<file path="src/rtl/accum_sched.sv">
// Two-requester burst accumulator: round-robin grant, per-burst signed sum
// with optional saturation, result held until the consumer accepts it.
module accum_sched #(
    parameter int unsigned DATA_W = 16,
    parameter bit          SAT    = 1'b1
) (
    input  logic              clk,
    input  logic              rst_n,
    input  logic [7:0]        cfg_len,
    input  logic              req0_valid,
    input  logic [DATA_W-1:0] req0_data,
    output logic              req0_ready,
    input  logic              req1_valid,
    input  logic [DATA_W-1:0] req1_data,
    output logic              req1_ready,
    output logic              res_valid,
    output logic [DATA_W-1:0] res_data,
    output logic              res_id,
    output logic              res_ovf,
    input  logic              res_ready,
    output logic              busy
);

    typedef enum logic [1:0] {StIdle, StAccum, StHold} state_e;

    localparam logic [DATA_W-1:0] MaxVal = {1'b0, {(DATA_W-1){1'b1}}};
    localparam logic [DATA_W-1:0] MinVal = {1'b1, {(DATA_W-1){1'b0}}};

    state_e            state_q, state_d;
    logic              owner_q, owner_d;
    logic              last_q, last_d;
    logic [7:0]        len_q, len_d;
    logic [7:0]        count_q, count_d;
    logic [DATA_W-1:0] acc_q, acc_d;
    logic              ovf_q, ovf_d;

    logic              any_req;
    logic              grant_id;
    logic              owner_valid;
    logic [DATA_W-1:0] owner_data;
    logic [7:0]        count_inc;
    logic              xfer;
    logic              last_word;
    logic              handshake;
    logic [DATA_W:0]   sum_ext;
    logic              sum_ovf;
    logic [DATA_W-1:0] sum_res;

    assign any_req     = req0_valid | req1_valid;
    // On a tie the requester not served last wins; last_q resets to 1 so req0 wins first.
    assign grant_id    = (req0_valid && req1_valid) ? ~last_q : req1_valid;
    assign owner_valid = owner_q ? req1_valid : req0_valid;
    assign owner_data  = owner_q ? req1_data : req0_data;
    assign count_inc   = count_q + 8'd1;
    assign xfer        = (state_q == StAccum) && owner_valid;
    assign last_word   = xfer && (count_inc == len_q);
    assign handshake   = (state_q == StHold) && res_ready;

    // One guard bit exposes signed overflow as a mismatch of the top two bits.
    assign sum_ext = {acc_q[DATA_W-1], acc_q} + {owner_data[DATA_W-1], owner_data};
    assign sum_ovf = sum_ext[DATA_W] ^ sum_ext[DATA_W-1];

    always_comb begin
        sum_res = sum_ext[DATA_W-1:0];
        if (SAT && sum_ovf) begin
            sum_res = sum_ext[DATA_W] ? MinVal : MaxVal;
        end
    end

    always_ff @(posedge clk or negedge rst_n) begin
        if (!rst_n) begin
            state_q <= StIdle;
            owner_q <= 1'b0;
            last_q  <= 1'b1;
            len_q   <= 8'd1;
            count_q <= 8'd0;
            acc_q   <= '0;
            ovf_q   <= 1'b0;
        end else begin
            state_q <= state_d;
            owner_q <= owner_d;
            last_q  <= last_d;
            len_q   <= len_d;
            count_q <= count_d;
            acc_q   <= acc_d;
            ovf_q   <= ovf_d;
        end
    end

    always_comb begin
        state_d = state_q;
        unique case (state_q)
            StIdle:  if (any_req)   state_d = StAccum;
            StAccum: if (last_word) state_d = StHold;
            StHold:  if (handshake) state_d = StIdle;
            default: state_d = StIdle;
        endcase
    end

    always_comb begin
        owner_d = owner_q;
        last_d  = last_q;
        len_d   = len_q;
        count_d = count_q;
        acc_d   = acc_q;
        ovf_d   = ovf_q;
        if ((state_q == StIdle) && any_req) begin
            owner_d = grant_id;
            len_d   = (cfg_len == 8'd0) ? 8'd1 : cfg_len;
            count_d = 8'd0;
            acc_d   = '0;
            ovf_d   = 1'b0;
        end
        if (xfer) begin
            acc_d   = sum_res;
            count_d = count_inc;
            ovf_d   = ovf_q | sum_ovf;
        end
        if (handshake) begin
            last_d = owner_q;
        end
    end

    always_comb begin
        req0_ready = (state_q == StAccum) && !owner_q;
        req1_ready = (state_q == StAccum) && owner_q;
        busy       = (state_q != StIdle);
        res_valid  = (state_q == StHold);
        res_data   = (state_q == StHold) ? acc_q : '0;
        res_id     = (state_q == StHold) && owner_q;
        res_ovf    = (state_q == StHold) && ovf_q;
    end

endmodule

</file>
<file path="config.mk">
export PLATFORM = asap7
export DESIGN_NAME = accum_sched
export DESIGN_NICKNAME = d
export VERILOG_FILES = /design/src/rtl/accum_sched.sv
export SDC_FILE = /design/constraint.sdc
export NUM_CORES = 1
export LEC_CHECK = 0
export BUFFER_PORTS_ARGS = -buffer_cell BUFx2_ASAP7_75t_R
export CELL_PAD_IN_SITES_DETAIL_PLACEMENT = 0
export CELL_PAD_IN_SITES_GLOBAL_PLACEMENT = 1
export CORE_MARGIN = 0.5
export CORE_UTILIZATION = 45
export CORNER = BC
export CTS_CLUSTER_DIAMETER = 50
export DETAILED_ROUTE_END_ITERATION = 12
export PLACE_DENSITY_LB_ADDON = 0.1
export SYNTH_ARGS = -nofsm -noshare
export SYNTH_HDL_FRONTEND = slang
export SYNTH_SLANG_ARGS = --single-unit
</file>
<file path="constraint.sdc">
# times in ps, capacitances in fF
create_clock -name clk -period 570 [get_ports clk]
set_clock_uncertainty 15 [all_clocks]
set_input_delay 28.5 -clock clk [delete_from_list [all_inputs] [get_ports clk]]
set_output_delay 28.5 -clock clk [all_outputs]
set_load 1 [all_outputs]
</file>
---- Yosys cells after proc, flatten, opt, wreduce, memory -nomap -nowiden ----
Cells that the tools add are included.
cells by class
  $add $sub $neg .......................... 2
  eq/ne operators ......................... 6
  mux-type cells .......................... 17
  bitwise operators ....................... 4
  reductions and logical operators ........ 15
operators by type and width
  cell                                                                      number
  16-bit two-way mux                                                        6
  8-bit two-way mux                                                         3
  16-bit by 16-bit adder with 17-bit output                                 1
  1-bit logical AND                                                         9
  8-bit by 1-bit adder with 8-bit output (second input constant)            1
  8-bit == test                                                             1
  8-bit logical NOT                                                         1
  2-bit two-way mux                                                         3
  2-bit one-hot mux with 3 select lines                                     1
  1-bit two-way mux                                                         4
  2-bit inequality test (second input constant)                             2
  2-bit nonzero test                                                        2
  3-bit AND reduction                                                       1
  2-bit by 1-bit == test with 1-bit output (second input constant)          1
  2-bit == test (second input constant)                                     1
  2-bit logical NOT                                                         1
  2-bit by 1-bit inequality test with 1-bit output (second input constant)  1
  1-bit OR                                                                  2
  1-bit logical NOT                                                         1
  1-bit inverter                                                            1
  1-bit bitwise XOR                                                         1
word-level totals
  flip-flop bits (word level) ............. 37
  bits of input ports ..................... 45
  output and inout port bits .............. 22
  logic and storage cells ................. 51

---- Logic depth before layout (Yosys ltp) ----
Gate-level depths: netlist of the first run.
  depth in word-level cells ............... 5
  gate-level depth with buffers ........... 19
  depth with buffers taken out ............ 18

---- Least setup slack after synthesis of the first run ----
OpenSTA, ideal clock, no wires.
  path type ............................... reg-to-reg
  start ................................... register owner_q
  end ..................................... register acc_q[14]
  library setup time ...................... 15.2 ps
  data arrival time ....................... 408.8 ps
  data required time ...................... 539.8 ps
  slack ................................... 131.0 ps
  stages on the path, launching flop included .. 20
  path buffers ............................ 2
  period minus slack after synthesis ...... 439.0 ps
  cells stage by stage .................... DFFASRHQNx1 > BUFx6f > BUFx6f > AND2x2 > AO21x2 > AOI22x1 > OA22x2 > NOR3x1 > OA211x2 > OAI21x1 > AO222x2 > NAND2x1 > FAx1 > AND2x2 > NOR2x2 > AND2x2 > NAND2x1 > OA211x2 > OA211x2 > AOI22x1
between the ends
  longest elaborated chain between the ends .. 5
  elaborated cells on any way between the ends .. 9
  those cells by class .................... add/sub: 1; mux: 5; bitwise: 1; reduce/logical: 2
RTL lines
  item                                                     line    text
  from (decl)                                              30      logic owner_q, owner_d;
  from (signal assigned)                                   81      owner_q <= owner_d;
  16-bit two-way mux                                       53      assign owner_data = owner_q ? req1_data : req0_data;
  16-bit by 16-bit adder with 17-bit output                60      assign sum_ext = {acc_q[DATA_W-1], acc_q} + {owner_data[DATA_W-1], owner_data};
  16-bit two-way mux or 1-bit bitwise XOR (tied branches)  66, 61
  16-bit two-way mux                                       65      if (SAT && sum_ovf) begin
  16-bit two-way mux                                       114     if (xfer) begin
  to (signal assigned)                                     77      acc_q <= '0;
  to (signal assigned)                                     85      acc_q <= acc_d;
  to (decl)                                                34      logic [DATA_W-1:0] acc_q, acc_d;
Parallel ways exist; a longest one is shown, timed or not.
A chain may end at the register's enable or synchronous reset.

---- Worst setup path after layout of the first run ----
Ends and elaborated chain as after synthesis.

==> qor.log, run 1 <==
[job] number of maximum-capacitance violations 0
[sta] total negative slack for setup checks 0 ps
[grt] vias in the first global route 3698
[logic_synthesis] Synth cell types 41
[cts] CTS hold repair buffers 18
[final_layout] post-layout instance count excluding filler cells 572
[critical_path] biggest fanout along the worst timing path 19
[cts] CTS Buf Count 5
[routing] total length of routed wires 1.03 mm
[sta] transition time at the pin with the least slew margin 133 ps
[critical_path] library cell contributing the largest single delay on the critical path DFFASRHQNx1
[routing] DRC Markers 0
[die] count of standard-cell rows 38
[die] die width 11.4 µm
[final_layout] fill count 657
[routing] DRT Pass-1 Iters 2
[critical_path] arrival time at the worst endpoint 536 ps
[die] initial standard-cell utilization of the core 45.9%
[cts] buffer type at the clock tree root BUFx2
[logic_synthesis] post-synthesis async set-or-reset flop share 100%
[critical_path] worst path buffer plus inverter count 1
[routing] DRT antenna net count 0
[critical_path] maximum cell stage delay along the critical path 76 ps
[critical_path] cell family with most CP delay compound AO/OA/AOI/OAI gates
[logic_synthesis] commonest register cell after synthesis DFFASRHQNx1
[critical_path] type of the setup path with the least slack reg -> reg
[status] run status finished clean
[final_layout] count of nets after finishing 542
[routing] initial DRC count 34
[logic_synthesis] Post-Syn Instances 377
[final_layout] final core utilization 55.1%
[final_layout] sequential cell area 14.0 µm²
[place] placed instance count 544
[grt] residual overflow from global routing 0
[sta] worst slew margin relative to its limit 58.4%
[sta] count of endpoints failing setup in the final report 0
[sta] number of endpoints with negative hold slack in the final report 0
[cts] post-cts resize count 0
[sta] period utilisation layout 91.9%
[power_and_ir_drop] worst-case vdd ir drop 6040 µV
[place] buffers added on ports 66
[routing] routed wire length per instance 1.80 µm
[logic_synthesis] Yosys Warn Count 1
[critical_path] endpoint type of the worst setup path flop
[die] I/O pin cnt 67
[critical_path] startpoint of the worst register-to-register path owner_q
[final_layout] share of post-route cells with drive strength above 1 42.5%
[critical_path] launching element type of the critical path flop
[power_and_ir_drop] Power Density 17600 nW/µm²
[critical_path] list of cells traversed by the critical path BUFx3 -> AND2x2 -> AOI21x1 -> XNOR2x2 -> OR2x2 -> OAI21x1 -> OA211x2 -> OAI21x1 -> AO222x2 -> NAND2x1 -> FAx1 -> AND2x2 -> NOR2x2 -> AND2x2 -> NAND2x1 -> OA211x2 -> OA211x2 -> AOI22x1
[place] post-detailed-placement half-perimeter wirelength 777 µm
[cts] postcts setup bufs 0
[sta] time the worst path needs with I/O delays and setup 524 ps
[critical_path] flop-to-flop setup slack 46 ps
[place] routability congestion estimate 0.533
[power_and_ir_drop] total power draw 1030 µW
[logic_synthesis] cell area after synthesis 48.6 µm²
[die] placeable core area 106 µm²
[grt] largest net degree at the start of global routing 38
[sta] max-slew violation total from the final report 0
[final_layout] area grow syn2layout 19.9%
[sta] maximum frequency from static timing analysis 1910 MHz
[power_and_ir_drop] leakage power 0.0328 µW
[cts] latest clock arrival within the worst-skew pair 40 ps
[critical_path] critical path data required time 582 ps
[final_layout] diodes inserted 0
[final_layout] multi-input logic area 31.7 µm²
[cts] H-tree levels 2
[logic_synthesis] average size of a mapped cell 0.129 µm²
[routing] M4 wire length 66 µm
[cts] maximum root-to-sink buffer count 2
[cts] clock-pin slew reported for the worst setup and hold paths after clock tree synthesis 29 ps
[die] Die Span Y 11.4 µm
[logic_synthesis] Synth Register Bits 37
[grt] wire length of the first global-routing pass 1.67 mm
[critical_path] reg-to-reg critical path endpoint acc_q[14]
[cts] Clock Sinks 37
[routing] routed length on M3 551 µm
[routing] length of routed wiring on M2 389 µm
[critical_path] Worst Reg2Reg Path Length in Cells 18
[routing] detail-routed via count per cell 6.67
[die] Die Footprint 130 µm²
[hold_path] worst min path class in -> async
[sta] unrepaired setup endpoints after global routing no
[grt] GR Util All Layers 10.2%
[routing] count of vias placed by the detailed router 3817
[cts] clock tree from TritonCTS built
[logic_synthesis] sequential share of the synthesized area 28.8%
## sequential cells by signal, indices dropped and copies added, names as in the netlist
signal and flops:
count_q 8, last_q 1, len_q 8, ovf_q 1
acc_q 16, state_q 2, owner_q 1
## cell type report
cell class              instances  area share (%)
multi-input cells             289            54.4
flip-flops and latches         37            24.1
repair buffers                 87            10.9
well taps                      76            3.80
inverters                      38            3.00
tie cells                      37            2.78
clock buffers                   6           0.750
clock inverters                 2           0.300
## Yosys cell counts, drive strengths merged (2+ instances only)
| library cell | instances | area (µm²) |
|---|---|---|
| AND2 | 28 | 2.51 |
| AND3 | 24 | 2.22 |
| AO21 | 28 | 2.48 |
| AO22 | 3 | 0.394 |
| AO221 | 6 | 0.875 |
| AO31 | 2 | 0.467 |
| AO32 | 3 | 0.350 |
| AOI21 | 18 | 2.10 |
| AOI211 | 5 | 0.875 |
| AOI22 | 4 | 0.583 |
| BUF | 12 | 1.06 |
| DFFASRHQN | 37 | 14.0 |
| FA | 2 | 0.408 |
| INV | 38 | 1.75 |
| MAJ | 10 | 1.31 |
| NAND2 | 10 | 0.875 |
| NOR2 | 31 | 2.77 |
| OA21 | 15 | 1.53 |
| OA211 | 6 | 0.700 |
| OA31 | 2 | 0.437 |
| OAI21 | 10 | 1.17 |
| OR2 | 16 | 1.40 |
| OR3 | 26 | 2.27 |
| OR4 | 5 | 0.510 |
| XNOR2 | 22 | 3.53 |
| XOR2 | 7 | 1.12 |
## placed cells by master (no fill, tap or decap), drive strengths merged, types with 15 or more instances in the layout
| cell type | netlist | final |
|---|---|---|
| OR2 | 16 | 16 |
| NOR2 | 31 | 31 |
| TIEHI | 1 | 37 |
| AND3 | 24 | 24 |
| INV | 38 | 40 |
| AND2 | 28 | 28 |
| XNOR2 | 22 | 22 |
| DFFASRHQN | 37 | 37 |
| BUF | 12 | 93 |
| AOI21 | 18 | 18 |
| AO21 | 28 | 28 |
| OR3 | 26 | 26 |
| OA21 | 15 | 15 |
## routing by layer
layer  GRT usage, %  share of wire, %
M2             22.5                38
M3             22.6                54
M4             2.24               6.4
M5             1.68               1.9
M6                0                 0
M7                0                 0
## cells by family (layout without fill, tap and decap cells)
| family | after synthesis | after routing | synth area share (%) |
|---|---|---|---|
| xor gates and xnor gates | 29 | 29 | 9.57 |
| buffers and inverters | 50 | 133 | 5.79 |
| adders and majority gates | 12 | 12 | 3.54 |
| other | 1 | 37 | 0.0900 |
| DFF | 37 | 37 | 28.8 |
| and+or+nand+nor | 144 | 144 | 26.9 |
| AOI/OAI and AO/OA | 104 | 104 | 25.2 |
## power breakdown
group | switching, µW | total (µW) | internal (µW)
Combinational | 366 | 752 | 386
Sequential | 64.2 | 223 | 159
Clock | 36.8 | 53.5 | 16.7
## worst max path at each step
stage	cells after the start	start	slack [ps]	endpoint
CTS	18	owner_q	50	acc_q[14]
global placement	18	owner_q	61	acc_q[14]
global route	18	owner_q	29	acc_q[14]
detailed placement	18	owner_q	55	acc_q[14]
finish	18	owner_q	46	acc_q[14]
floorplan	19	owner_q	131	acc_q[14]
## per-stage QoR
step                setup slack (ps)  hold slack [ps]  instance area (µm²)
floorplan                        131            -12.3                 50.2
global placement                61.2             24.1                 56.2
detailed placement              55.1             24.5                 56.2
CTS                             49.6           0.0233                 58.2
global route                    28.6             2.18                 58.3
finish                          46.1            0.737                 58.3
(Power assumes the default switching activity.)
==> run 2, diff against run 1 <==
BUFFER_PORTS_ARGS = unset   (was -buffer_cell BUFx2_ASAP7_75t_R)
CORE_UTILIZATION = 50   (was 45)
DONT_BUFFER_PORTS = 1   (was unset)
==> qor.log, run 2 (synthesis results as in run 1) <==
[status] run status finished clean
[cts] CTS Buf Count 5 [unchanged]
[grt] vias in the first global route 3420 [-7.5%]
[critical_path] launching element type of the critical path flop
[die] initial standard-cell utilization of the core 51.2% [+5.2 points]
[critical_path] biggest fanout along the worst timing path 19 [unchanged]
[routing] DRT antenna net count 0 [unchanged]
[place] post-detailed-placement half-perimeter wirelength 753 µm [-3.1%]
[sta] worst slew margin relative to its limit 61.3% [+2.9 points]
[die] Die Span Y 10.9 µm [-4.7%]
[place] area of placed instances 51.3 µm² [-8.8%]
[routing] DRT Pass-1 Iters 2 [unchanged]
[final_layout] final instance area 54.6 µm² [-6.4%]
[critical_path] reg-to-reg critical path endpoint acc_q[14]
[cts] clock-pin slew reported for the worst setup and hold paths after clock tree synthesis 27 ps [about the same]
[die] count of standard-cell rows 36 [-5.3%]
[hold_path] hold depth 4
[sta] total negative slack for setup checks 0 ps [unchanged]
[final_layout] diodes inserted 0 [unchanged]
[routing] detail-routed via count per cell 7.12 [+6.7%]
[routing] count of vias placed by the detailed router 3659 [-4.1%]
[cts] clock tree from TritonCTS built
[place] buffers added on ports 0 [-100%]
[sta] count of endpoints failing setup in the final report 0 [unchanged]
[critical_path] maximum cell stage delay along the critical path 80 ps [+4 ps]
[critical_path] cell with the most instances on the worst path OA211x2
[critical_path] list of cells traversed by the critical path INVx5 -> AO21x2 -> INVx3 -> AO22x1 -> OA22x2 -> NOR3x1 -> OA211x2 -> OAI21x1 -> AO222x2 -> NAND2x1 -> FAx1 -> AND2x2 -> NOR2x2 -> AND2x2 -> NAND2x1 -> OA211x2 -> OA211x2 -> AOI22x1
[critical_path] type of the setup path with the least slack reg -> reg
[sta] final hold slack 1.73 ps [+0.994 ps]
[final_layout] largest registers acc_q x16, count_q x8, len_q x8
[routing] total length of routed wires 1.02 mm [-0.29%]
[final_layout] flip-flop count of the largest register after layout 16 [unchanged]
[grt] GR Util All Layers 10.6% [+0.42 points]
[cts] postcts setup bufs 0 [unchanged]
[hold_path] hold path start res_ready
[die] Die Footprint 118 µm² [-9.1%]
[cts] H-tree levels 2 [unchanged]
[grt] wire length of the first global-routing pass 1.61 mm [-3.5%]
[cts] post-cts resize count 0 [unchanged]
[power_and_ir_drop] leakage power 0.0303 µW [-7.7%]
[final_layout] commonest cells after routing, fill and taps aside BUFx2, DFFASRHQNx1, TIEHIx1, INVx1, NOR2x1
[cts] Clock Sinks 37 [unchanged]
[sta] transition time at the pin with the least slew margin 124 ps [-9.25 ps]
[die] placeable core area 95.0 µm² [-10%]
[place] routability congestion estimate 0.541 [+1.6%]
[hold_path] Hold Crit Endpoint last_q
[routing] routed wire length per instance 1.99 µm [+11%]
[cts] CTS hold repair buffers 32 [+14]
[sta] max-slew violation total from the final report 0 [unchanged]
[hold_path] worst min path class in -> reg
[final_layout] share of post-route cells with drive strength above 1 35.5% [-7.0 points]
[routing] DRC Markers 0 [unchanged]
[power_and_ir_drop] Power Density 19300 nW/µm² [+9.1%]
[grt] residual overflow from global routing 0 [unchanged]
[cts] maximum root-to-sink buffer count 2 [unchanged]
[final_layout] area grow syn2layout 12.2%
[sta] maximum frequency from static timing analysis 1920 MHz [+0.49%]
[critical_path] arrival time at the worst endpoint 533 ps [-3 ps]
[sta] time the worst path needs with I/O delays and setup 521 ps [-2.55 ps]
[die] I/O pin cnt 67 [unchanged]
[power_and_ir_drop] worst-case vdd ir drop 4970 µV [-18%]
[grt] largest net degree at the start of global routing 38 [unchanged]
[die] die width 10.9 µm [-4.7%]
[sta] unrepaired setup endpoints after global routing no
[critical_path] endpoint type of the worst setup path flop
[final_layout] most common cell after layout, fill and taps aside BUFx2
[critical_path] startpoint of the worst register-to-register path owner_q
[sta] period utilisation layout 91.5% [-0.45 points]
[cts] latest clock arrival within the worst-skew pair 39 ps [about the same]
[sta] number of endpoints with negative hold slack in the final report 0 [unchanged]
[job] number of maximum-capacitance violations 0 [unchanged]
[routing] initial DRC count 71 [+110%]
[cts] buffer type at the clock tree root BUFx2
[critical_path] critical path data required time 582 ps [about the same]
[final_layout] top register by number of flip-flops acc_q
[critical_path] flop-to-flop setup slack 49 ps [+3 ps]
[critical_path] library cell contributing the largest single delay on the critical path DFFASRHQNx1
[critical_path] Worst Reg2Reg Path Length in Cells 18 [unchanged]
[final_layout] count of nets after finishing 488 [-10%]
## run 2: area by class of cell
type | count | area [µm²]
timing repair buffer | 33 | 2.42
fill | 507 | 40.4
sequential | 37 | 14.0
tie | 37 | 1.62
multi-input combinational | 289 | 31.7
tap | 72 | 2.10
clock buffer | 8 | 0.904
inverter | 38 | 1.75
## run 2: critical path: cells and delay by family, from the launching register on
| family | cells | cell delay (ps) |
|---|---|---|
| AO/OA/AOI/OAI | 9 | 196 |
| AND/OR/NAND/NOR | 6 | 116 |
| flip-flops | 1 | 80 |
| adder cells (fa/ha/maj) | 1 | 53 |
| buffers and inverters | 2 | 42 |
## run 2: worst max path at each step
| stage | slack (ps) | end | from |
|---|---|---|---|
| 2_1_floorplan | 131 | acc_q[14] | owner_q |
| 3_3_place_gp | 64 | acc_q[14] | owner_q |
| 3_5_place_dp | 58 | acc_q[14] | owner_q |
| 4_1_cts | 53 | acc_q[14] | owner_q |
| 5_1_grt | 33 | acc_q[14] | owner_q |
| 6_report | 49 | acc_q[14] | owner_q |
## run 2: layer usage
metal,global-route usage (%),up-vias,wire [µm]
M6,0,0,0
M5,2.77,0,35
M1,-,1391,-
M2,24.0,1997,375
M3,22.2,220,518
M4,2.68,51,96
M7,0,-,0
## run 2: through the flow
| stage | instances | total power, µW | utilization (%) | setup slack [ps] |
|---|---|---|---|---|
| 3_5_place_dp | 474 | 958 | 54.0 | 58.3 |
| 6_report | 514 | 1050 | 57.4 | 48.7 |
| 2_1_floorplan | 413 | 911 | - | 131 |
| 3_3_place_gp | 474 | 953 | 54.0 | 64.1 |
| 5_1_grt | 514 | 1090 | 57.4 | 33.4 |
| 4_1_cts | 514 | 1050 | 57.4 | 52.6 |
## run 2: where the power goes
| part | internal (µW) | leakage [µW] | switching (µW) |
|---|---|---|---|
| Combinational | 389 | 0.0253 | 365 |
| Sequential | 159 | 0.00420 | 65.2 |
| Clock | 37.8 | 0.000718 | 34.7 |
==> run 3, diff against run 2 <==
CORE_UTILIZATION = 45   (was 50)
clock period = 470 ps   (was 570 ps; I/O delays follow)
==> qor.log, run 3 (synthesis results as in run 1) <==
[grt] vias in the first global route 3466 [+1.3%]
[power_and_ir_drop] Power Internal 745 µW [+27%]
[routing] routed length on M3 546 µm [+5.4%]
[place] minimum setup slack after placement 6.81 ps [-51.5 ps]
[power_and_ir_drop] sequential share of power 20.0% [-1.4 points]
[power_and_ir_drop] Switching Share 43.8% [-0.37 points]
[place] post-detailed-placement half-perimeter wirelength 764 µm [+1.5%]
[grt] largest net degree at the start of global routing 38 [unchanged]
[critical_path] startpoint of the worst register-to-register path owner_q
[routing] DRT Pass-1 Iters 4 [+2]
[hold_path] worst min path class in -> async
[final_layout] area grow syn2layout 16.1%
[routing] initial DRC count 78 [+9.9%]
[die] count of standard-cell rows 38 [+5.6%]
[die] Die Footprint 130 µm² [+10%]
[final_layout] fill count 633 [+25%]
[sta] maximum frequency from static timing analysis 2200 MHz [+15%]
[critical_path] Worst Reg2Reg Path Length in Cells 19 [+1]
[cts] CTS Buf Count 5 [unchanged]
[sta] worst slew margin relative to its limit 58.5% [-2.9 points]
[status] violations in the final reports hold timing
[final_layout] diodes inserted 0 [unchanged]
[die] die width 11.4 µm [+4.9%]
[routing] total length of routed wires 1.06 mm [+3.1%]
[final_layout] flip-flop count of the largest register after layout 16 [unchanged]
[routing] detail-routed via count per cell 6.88 [-3.3%]
[sta] smallest setup slack after layout 14.8 ps [-33.9 ps]
[sta] number of endpoints with negative hold slack in the final report 8 [+8]
[power_and_ir_drop] Power Density 23500 nW/µm² [+22%]
[cts] latest clock arrival within the worst-skew pair 40 ps [about the same]
[grt] wire length of the first global-routing pass 1.63 mm [+0.99%]
[routing] DRT antenna net count 0 [unchanged]
[cts] maximum root-to-sink buffer count 2 [unchanged]
[critical_path] list of cells traversed by the critical path BUFx6f -> CKINVDCx8 -> AO21x2 -> INVx3 -> AO22x1 -> OA22x2 -> NOR3x1 -> OA211x2 -> OAI21x1 -> AO222x2 -> NAND2x2 -> FAx1 -> AND2x2 -> NOR2x2 -> BUFx3 -> NAND3x1 -> OA211x2 -> OA211x2 -> AOI22x1
[critical_path] endpoint type of the worst setup path flop
[sta] count of endpoints failing setup in the final report 0 [unchanged]
[die] initial standard-cell utilization of the core 45.9% [-5.2 points]
[power_and_ir_drop] power dissipated by switching net loads 581 µW [+25%]
[place] buffers added on ports 0 [unchanged]
[critical_path] launch point of the worst path owner_q
[cts] buffer type at the clock tree root BUFx2
[critical_path] flop-to-flop setup slack 15 ps [-34 ps]
[final_layout] final core utilization 53.3% [-4.1 points]
[grt] GR Util All Layers 10.2% [-0.45 points]
[critical_path] critical path data required time 482 ps [-100 ps]
[final_layout] commonest cells after routing, fill and taps aside BUFx2, DFFASRHQNx1, TIEHIx1, INVx1, NOR2x1
[final_layout] share of post-route cells with drive strength above 1 38.3% [+2.7 points]
[critical_path] arrival time at the worst endpoint 468 ps [-66 ps]
[final_layout] count of nets after finishing 507 [+3.9%]
[cts] H-tree levels 2 [unchanged]
[sta] time the worst path needs with I/O delays and setup 455 ps [-66.1 ps]
[power_and_ir_drop] share of power burned in the clock network 5.1% [-1.8 points]
[die] I/O pin cnt 67 [unchanged]
[sta] final hold slack -1.77 ps [-3.51 ps]
[die] Die Span Y 11.4 µm [+4.9%]
[critical_path] cell family with most CP delay compound AO/OA/AOI/OAI gates
[final_layout] top register by number of flip-flops acc_q
[power_and_ir_drop] combinational group share of total power 74.8% [+3.1 points]
[routing] DRC Markers 0 [unchanged]
[routing] length of routed wiring on M2 402 µm [+7.2%]
[power_and_ir_drop] total power draw 1330 µW [+26%]
[sta] transition time at the pin with the least slew margin 133 ps [+9.17 ps]
[power_and_ir_drop] leakage power 0.0316 µW [+4.3%]
[critical_path] maximum cell stage delay along the critical path 53 ps [-27 ps]
[critical_path] launching element type of the critical path flop
[place] routability congestion estimate 0.545 [+0.78%]
[die] placeable core area 106 µm² [+11%]
[critical_path] cell depth of the worst setup path 19 [+1]
[status] run status finished, violations left
[routing] M4 wire length 77 µm [-20%]
[final_layout] most common cell after layout, fill and taps aside BUFx2
[critical_path] biggest fanout along the worst timing path 19 [unchanged]
[cts] Clock Sinks 37 [unchanged]
[critical_path] cell with the most instances on the worst path OA211x2
[grt] residual overflow from global routing 0 [unchanged]
[cts] clock-pin slew reported for the worst setup and hold paths after clock tree synthesis 28 ps [about the same]
[routing] count of vias placed by the detailed router 3690 [+0.85%]
[critical_path] library cell contributing the largest single delay on the critical path DFFASRHQNx1
[sta] period utilisation layout 96.8% [+5.4 points]
[job] number of maximum-capacitance violations 0 [unchanged]
[critical_path] worst path buffer plus inverter count 4 [+2]
[routing] routed wire length per instance 1.97 µm [-1.1%]
[sta] max-slew violation total from the final report 0 [unchanged]
[cts] clock tree from TritonCTS built
[routing] topmost layer with routed signal wires M5
[final_layout] largest registers acc_q x16, count_q x8, len_q x8
[critical_path] type of the setup path with the least slack reg -> reg
[power_and_ir_drop] worst-case vdd ir drop 7570 µV [+52%]
run 3: changes by cell type in the layout (fill, tap and decap cells not counted), moves of 2 or more:
cell	delta
BUFx12	-2
BUFx2	+7
BUFx3	+9
BUFx6f	+3
run 3: power by group through the flow:
stage | Combinational [µW] | Clock, µW | Sequential [µW]
after CTS | 950 | 68.9 | 265
after floorplan | 851 | 0 | 255
final | 993 | 68.2 | 265
after global routing | 1040 | 71.3 | 270
after detailed placement | 920 | 0 | 269
after global placement | 916 | 0 | 269
run 3: cell type report:
class / instances / area [µm²] / share of cell area [%]
Tap cell: 76 / 2.22 / 3.93
Timing Repair Buffer: 52 / 4.16 / 7.36
Clock buffer: 7 / 0.612 / 1.08
Multi-Input combinational cell: 289 / 31.9 / 56.4
Inverter: 38 / 1.97 / 3.49
Sequential cell: 37 / 14.0 / 24.8
Tie cell: 37 / 1.62 / 2.87
run 3: path summary, 6_finish.rpt:
path / to
max in group asynchronous: len_q[0]
worst max register to register: acc_q[14]
worst min register to register: len_q[0]
worst min-delay path: acc_q[13]
min in group clk: state_q[0]
worst max-delay path: acc_q[14]
run 3: stage by stage:
stage	setup TNS, ps	hold slack, ps	std cells	instance area, µm²
finish	0	-1.77	536	56.5
global route	-1.03	2.20	536	56.5
CTS	0	2.43	529	55.4
detailed placement	0	-7.65	483	51.9
global placement	0	-7.71	483	51.9
floorplan	0	-17.3	413	50.2
run 3: worst register-to-register path: cells and delay by family (launching register included):
kind                     cells  stage delay (ps)
AND/OR/NAND/NOR              5               73
adder cells (fa/ha/maj)      1               40
AO/OA/AOI/OAI                9              205
flip-flops                   1               53
buffers and inverters        4               58
run 3: routing by layer:
metal / vias up / GRT usage (%)
M7: - / 0
M6: 0 / 0
M5: 0 / 2.05
M4: 52 / 2.18
M3: 166 / 22.2
M2: 2044 / 22.6
M1: 1428 / -
run 3: timing repair:
action                                  CTS  global route
hold buffers                             39             0
gates resized for setup                   0             5
setup buffers                             0             7
endpoints found under the setup margin    0             2
hold endpoints to repair                 52             0
